File: src/rtl/dmc_arb_pkg.sv
// Shared types and constants for the dmc front-end arbiter.
// Default widths match the dmc command/data ports.
package dmc_arb_pkg;

    localparam int DEF_DATA_W = 8;
    localparam int DEF_ADDR_W = 8;

    localparam logic MEM_A = 1'b0;
    localparam logic MEM_B = 1'b1;

    typedef enum logic [1:0] {
        IDLE    = 2'd0,
        ISSUE   = 2'd1,
        CAPTURE = 2'd2,
        DONE    = 2'd3
    } arb_state_t;

endpackage

File: src/rtl/dmc_arbiter_rr_arb2.sv
// Combinational two-way round-robin picker: on a tie the client
// that was not served last wins.
module rr_arb2 (
    input  logic [1:0] req,
    input  logic       last,
    output logic       gnt_id,
    output logic       gnt_valid
);

    always_comb begin
        gnt_valid = |req;
        gnt_id    = (req == 2'b11) ? ~last : req[1];
    end

endmodule

File: src/rtl/dmc_arbiter.sv
// Two-client arbiter/sequencer driving the single dmc command port.
// One transaction at a time: IDLE -> ISSUE -> [CAPTURE] -> DONE -> IDLE.
module dmc_arbiter
    import dmc_arb_pkg::*;
#(
    parameter int DATA_W = DEF_DATA_W,
    parameter int ADDR_W = DEF_ADDR_W
) (
    input  logic              clk,
    input  logic              rst_n,
    input  logic              r0_req,
    input  logic              r0_we,
    input  logic              r0_sel,
    input  logic [ADDR_W-1:0] r0_addr,
    input  logic [DATA_W-1:0] r0_wdata,
    input  logic              r1_req,
    input  logic              r1_we,
    input  logic              r1_sel,
    input  logic [ADDR_W-1:0] r1_addr,
    input  logic [DATA_W-1:0] r1_wdata,
    output logic              r0_ack,
    output logic              r1_ack,
    output logic [DATA_W-1:0] rdata,
    output logic              busy,
    output logic              mem_select,
    output logic              write_enable,
    output logic [ADDR_W-1:0] add_ex,
    output logic [DATA_W-1:0] data_ex,
    input  logic [DATA_W-1:0] data_out
);

    arb_state_t state;
    logic       last;
    logic       gnt_id;
    logic       lat_we;

    logic              pick_id;
    logic              pick_valid;
    logic              win_we;
    logic              win_sel;
    logic [ADDR_W-1:0] win_addr;
    logic [DATA_W-1:0] win_wdata;

    rr_arb2 u_pick (
        .req       ({r1_req, r0_req}),
        .last      (last),
        .gnt_id    (pick_id),
        .gnt_valid (pick_valid)
    );

    always_comb begin
        win_we    = pick_id ? r1_we    : r0_we;
        win_sel   = pick_id ? r1_sel   : r0_sel;
        win_addr  = pick_id ? r1_addr  : r0_addr;
        win_wdata = pick_id ? r1_wdata : r0_wdata;
    end

    // The dmc command registers double as the latched request fields,
    // so they naturally hold their last value while idle.
    always_ff @(posedge clk or negedge rst_n) begin
        if (!rst_n) begin
            state        <= IDLE;
            last         <= 1'b1;
            gnt_id       <= 1'b0;
            lat_we       <= 1'b0;
            r0_ack       <= 1'b0;
            r1_ack       <= 1'b0;
            rdata        <= '0;
            busy         <= 1'b0;
            mem_select   <= MEM_A;
            write_enable <= 1'b0;
            add_ex       <= '0;
            data_ex      <= '0;
        end else begin
            r0_ack <= 1'b0;
            r1_ack <= 1'b0;
            case (state)
                IDLE: begin
                    if (pick_valid) begin
                        gnt_id       <= pick_id;
                        lat_we       <= win_we;
                        mem_select   <= win_sel;
                        add_ex       <= win_addr;
                        data_ex      <= win_wdata;
                        write_enable <= win_we;
                        busy         <= 1'b1;
                        state        <= ISSUE;
                    end
                end
                ISSUE: begin
                    write_enable <= 1'b0;
                    if (lat_we) begin
                        r0_ack <= ~gnt_id;
                        r1_ack <= gnt_id;
                        state  <= DONE;
                    end else begin
                        state  <= CAPTURE;
                    end
                end
                CAPTURE: begin
                    rdata  <= data_out;
                    r0_ack <= ~gnt_id;
                    r1_ack <= gnt_id;
                    state  <= DONE;
                end
                DONE: begin
                    last  <= gnt_id;
                    busy  <= 1'b0;
                    state <= IDLE;
                end
                default: state <= IDLE;
            endcase
        end
    end

endmodule

File: config.mk
export PLATFORM = asap7
export DESIGN_NAME = dmc_arbiter
export DESIGN_NICKNAME = d
export VERILOG_FILES = /design/src/rtl/dmc_arb_pkg.sv /design/src/rtl/dmc_arbiter_rr_arb2.sv /design/src/rtl/dmc_arbiter.sv
export SDC_FILE = /design/constraint.sdc
export NUM_CORES = 1
export LEC_CHECK = 0
export BUFFER_PORTS_ARGS = -buffer_cell BUFx3_ASAP7_75t_R
export CORE_ASPECT_RATIO = 1.2
export CORE_MARGIN = 1.2
export CORE_UTILIZATION = 30
export CORNER = WC
export CTS_CLUSTER_DIAMETER = 40
export DETAILED_ROUTE_END_ITERATION = 12
export SLEW_MARGIN = 10
export SYNTH_ARGS = -nofsm -noshare
export SYNTH_HDL_FRONTEND = slang
export SYNTH_SLANG_ARGS = --single-unit
File: constraint.sdc
# times in ps, capacitances in fF
create_clock -name clk -period 940 [get_ports clk]
set_input_delay 94 -clock clk [delete_from_list [all_inputs] [get_ports clk]]
set_output_delay 94 -clock clk [all_outputs]
set_load 2 [all_outputs]
==> results of run 1 <==
[sequential cells by signal, indices dropped and copies added, names as in the netlist]
register	count
gnt_id	1
lat_we	1
state	2
add_ex	8
busy	1
last	1
r0_ack	1
write_enable	1
r1_ack	1
data_ex	8
rdata	8
mem_select	1
[area by class of cell]
type / instances / area [um^2] / share of cell area (%)
Clock buffer: 8 / 0.816 / 2.36
Inverter: 36 / 1.59 / 4.59
Multi-Input combinational cell: 89 / 9.13 / 26.3
Sequential cell: 34 / 12.9 / 37.2
Tap cell: 72 / 2.10 / 6.06
Tie cell: 34 / 1.49 / 4.29
Timing Repair Buffer: 76 / 6.65 / 19.2
[kinds of logic after synthesis]
kind of cell,count (synthesis),synth area share (%)
AO/OA/AOI/OAI,56,25.2
flip-flops,34,52.8
AND/OR/NAND/NOR,32,11.5
buffers and inverters,44,9.67
XOR/XNOR,1,0.657
other,1,0.179
[worst min path at each step]
stage | slack (ps) | from | end | cells past startpoint
CTS | 32 | rst_n | rdata[7]$_DFFE_PN0P_ | 1
finish | 30 | rst_n | rdata[7]$_DFFE_PN0P_ | 1
global route | 28 | rst_n | rdata[7]$_DFFE_PN0P_ | 1
detailed placement | 85 | busy$_DFFE_PN0P_ | busy$_DFFE_PN0P_ | 1
floorplan | 51 | rst_n | last$_DFFE_PN1P_ | 0
global placement | 84 | busy$_DFFE_PN0P_ | busy$_DFFE_PN0P_ | 1
[synth_stat cells, drive strengths merged, types with 2 or more instances]
| cell | n |
|---|---|
| INV | 36 |
| DFFASRHQN | 34 |
| AO21 | 28 |
| AND2 | 18 |
| OA22 | 17 |
| AND3 | 8 |
| BUF | 8 |
| OA21 | 5 |
| NAND2 | 2 |
| NOR2 | 2 |
| OAI21 | 2 |
| OR3 | 2 |
[per-layer routing]
| metal | routed length (um) | track usage [%] |
|---|---|---|
| M7 | 0 | 0 |
| M6 | 0 | 0 |
| M5 | 44 | 2.72 |
| M4 | 63 | 2.53 |
| M3 | 238 | 9.76 |
| M2 | 192 | 10.9 |
[report_power, final]
group	leakage (nW)	internal, W	total (W)	switching, W
combinational	230	0.0000504	0.0000932	0.0000426
sequential	84.3	0.0000596	0.0000682	0.00000858
clock	13.2	0.0000113	0.0000220	0.0000107
[through the flow]
step / worst slack, ps / hold WS, ps
after floorplan: 596 / 51.2
after global placement: 476 / 84.0
after detailed placement: 468 / 84.9
after CTS: 463 / 31.9
after global routing: 437 / 28.2
final: 460 / 29.9
==> results.toml, run 1 <==
[power]
total_power_w = 0.000183
vdd_drop_max_mv = 1.00
p_leak_nw = 328
p_per_area_nw_per_um2 = 5290

[synthesis]
yosys_warnings = 1
ys_seq_area_share_pct = 52.8
synth_top_area_cell = "DFFASRHQNx1"
ys_seq_elements = 34
synth_top_area_share_pct = 52.8
yosysUniqueCellTypes = 22
syn-mean-instance-area_um2 = 0.145
syn_inst = 168
ys.flop_type = "DFFASRHQNx1"
synthTopCellsByArea = "DFFASRHQNx1 53%, OA22x2 10%, AO21x1 10%"
syn_area_um2 = 24.4
synth-async-reset-ratio_pct = 100

[final_layout]
nNetsFinal = 324
final_core_util_pct = 43.7
antenna_cells = 0
final_cell_mix = "76 x BUFx3, 35 x INVx1, 34 x DFFASRHQNx1, 34 x TIEHIx1, 28 x AO21x1"
design_area_um2 = 34.7
layoutNonFillerInstCount = 349
mostFrequentLayoutCell = "BUFx3"
synthToLayoutAreaGrowth_pct = 41.9
fill_cells = 474
drive_gt1_share_pct = 46.2

[placed_design]
routabilityCongestion = 0.521
hpwl_um = 413
port_buffers = 76
dp.cells = 341
place_area_um2 = 33.8

[critical_path]
critPathLaunch = "state[0]$_DFFE_PN0P_"
cp-end-kind = "register"
arrival_ps = 528
cp-endpoint = "add_ex[4]$_DFFE_PN0P_"
r2r_end = "add_ex[4]$_DFFE_PN0P_"
path_cells = "INVx1 > OR3x2 > INVx2 > OA22x2"
cp_data_required_time_ps = 988
slowest_delay_ps = 164
path_class = "reg2reg"
ff2ff_path_depth = 4
cp-start-kind = "register"
cp_top_family = "flip-flops"
cp_slowest_cell = "DFFASRHQNx1"
cp_num_buf_inv = 2
r2r_start = "state[0]$_DFFE_PN0P_"
cp_max_fo = 22
cp_num_cells = 4
r2r_slack_ps = 460

[floorplanning]
row_count = 36
design.portCount = 77
core_area_um2 = 79.3
die_w_um = 10.6
initial_core_util_pct = 30.8
dieHeight_um = 12.3
die_area_um2 = 131

[routing]
first_pass_iters = 3
first_iter_violations = 59
wirelength_um = 539
drc = 0
vias = 1840
avgViaCountPerCell = 5.27
ant_nets = 0
wl_per_cell_um = 1.54

[clock_tree]
cts.reportedPaths.clkPinSlew_ps = 48
clk_path_buf_depth = 2
cts-root-buf = "BUFx2"
clk_latency_ps = 75
cts_buffers = 5
cts_resized = 0
cts_tree = "done"
postCtsSetupBuffers = 0
cts_hold_buf = 0
htreeDepth = 2
clock-sinks = 34

[sta]
rsz0062_at_grt = "false"
setup_tns_ps = 0
setup_viol = 0
hold_viol = 0
skew_ps = 6.99
slew_violations = 0
post-route-period-util_pct = 51.1
worst_pin_slew_ps = 192
relSlewSlack_pct = 39.9
fin_crit_ps = 480
fmax_mhz = 2080

[grt]
grt_pass1_wl_um = 862
grt_max_degree = 35
first_global_vias = 1903
grt_remaining_overflow = 0
grt_use_total_pct = 5.24

[hold_path]
min_path_type = "in2async"

[outcome]
status = "completed"

[run]
maxCapViolations = 0
(Power assumes the default switching activity.)
==> run 2, diff against run 1 <==
clock period = 450 ps   (was 940 ps; I/O delays follow)
==> results.toml, run 2 (synthesis results as in run 1) <==
[outcome]
status = "completed"

[final_layout]
nNetsFinal = 327
reg.largest.list = "add_ex x8, data_ex x8, rdata x8"
fill_cells = 479
antenna_cells = 0
drive_gt1_share_pct = 46.6
mostFrequentLayoutCell = "BUFx3"
final_cell_mix = "76 x BUFx3, 35 x INVx1, 34 x DFFASRHQNx1, 34 x TIEHIx1, 28 x AO21x1"
synthToLayoutAreaGrowth_pct = 41.5

[placed_design]
port_buffers = 76
hpwl_um = 413
routabilityCongestion = 0.512

[power]
total_power_w = 0.000373
p_per_area_nw_per_um2 = 10800
vdd_drop_max_mv = 1.89
p_leak_nw = 324

[routing]
drt-m2-wl_um = 206
first_iter_violations = 48
routed-wl-m3_um = 238
vias = 1862
drc = 0
wirelength_um = 543
wl_per_cell_um = 1.55
avgViaCountPerCell = 5.30
first_pass_iters = 2
ant_nets = 0
routed-wl-m4_um = 49

[clock_tree]
postCtsSetupBuffers = 0
cts_hold_buf = 1
cts-root-buf = "BUFx2"
cts_buffers = 5
clock-sinks = 34
clk_path_buf_depth = 2
cts_resized = 0
htreeDepth = 2
cts.reportedPaths.clkPinSlew_ps = 45
clk_latency_ps = 74
cts_tree = "done"

[floorplanning]
die_area_um2 = 131
row_count = 36
die_w_um = 10.6
core_area_um2 = 79.3
initial_core_util_pct = 30.8
dieHeight_um = 12.3
design.portCount = 77

[sta]
setup_viol = 0
setup_tns_ps = 0
hold_viol = 0
rsz0062_at_grt = "false"
skew_ps = 6.53
post-route-period-util_pct = 93.1
worst_pin_slew_ps = 186
fin_crit_ps = 419
whs_ps = 7.50
slew_violations = 0
fmax_mhz = 2390
relSlewSlack_pct = 41.8

[hold_path]
min_path_type = "in2async"

[critical_path]
slowest_delay_ps = 121
arrival_ps = 466
cp-end-kind = "register"
cp_max_fo = 22
cp_data_required_time_ps = 497
path_cells = "INVx1 > OR3x2 > INVx2 > OA22x2"
cp-start-kind = "register"
cp_num_buf_inv = 2
cp_slowest_cell = "DFFASRHQNx1"
path_class = "reg2reg"
cp_top_family = "flip-flops"

[grt]
grt_pass1_wl_um = 848
grt_max_degree = 35
grt_use_total_pct = 5.14
first_global_vias = 1942
grt_remaining_overflow = 0

[run]
maxCapViolations = 0
## run 2: per-layer routing
layer | up-vias | global-route usage (%) | part of all wire (%)
M7 | - | 0 | 0
M4 | 47 | 2.25 | 9.0
M3 | 98 | 9.69 | 44
M6 | 0 | 0 | 0
M2 | 985 | 10.3 | 38
M1 | 732 | - | -
M5 | 0 | 3.23 | 9.0
## run 2: final timing paths
| kind | startpoint | depth (start not counted) | slack (ps) | end |
|---|---|---|---|---|
| hold / removal | rst_n | 2 | 8 | add_ex[7]$_DFFE_PN0P_ |
| min in group clk | data_out[4] | 3 | 11 | rdata[4]$_DFFE_PN0P_ |
| hold reg to reg | busy$_DFFE_PN0P_ | 1 | 82 | busy$_DFFE_PN0P_ |
| max in group asynchronous | rst_n | 2 | 354 | last$_DFFE_PN1P_ |
| setup / recovery | state[1]$_DFFE_PN0P_ | 4 | 31 | data_ex[6]$_DFFE_PN0P_ |
| setup reg to reg | state[1]$_DFFE_PN0P_ | 4 | 31 | data_ex[6]$_DFFE_PN0P_ |
## run 2: power breakdown
group	internal (W)	total (W)	switching, W
clock	0.0000122	0.0000331	0.0000209
combinational	0.000107	0.000201	0.0000942
sequential	0.000124	0.000138	0.0000138
total	0.000243	0.000373	0.000129
## run 2: through the flow
step	cells	utilization (%)	worst slack (ps)	area, um^2
5_1_grt	351	43.6	11.6	34.6
3_5_place_dp	343	42.9	31.5	34.0
4_1_cts	351	43.6	26.0	34.6
6_report	351	43.6	30.8	34.6
2_1_floorplan	201	-	106	25.9
3_3_place_gp	343	42.9	34.4	34.0
## run 2: area by class of cell
type | instances | area, um^2 | share of cell area, %
flip-flops and latches | 34 | 12.9 | 37.3
well taps | 72 | 2.10 | 6.07
inverters | 36 | 1.59 | 4.60
clock buffers | 7 | 0.510 | 1.48
multi-input cells | 89 | 9.13 | 26.4
repair buffers | 79 | 6.87 | 19.9
tie cells | 34 | 1.49 | 4.30
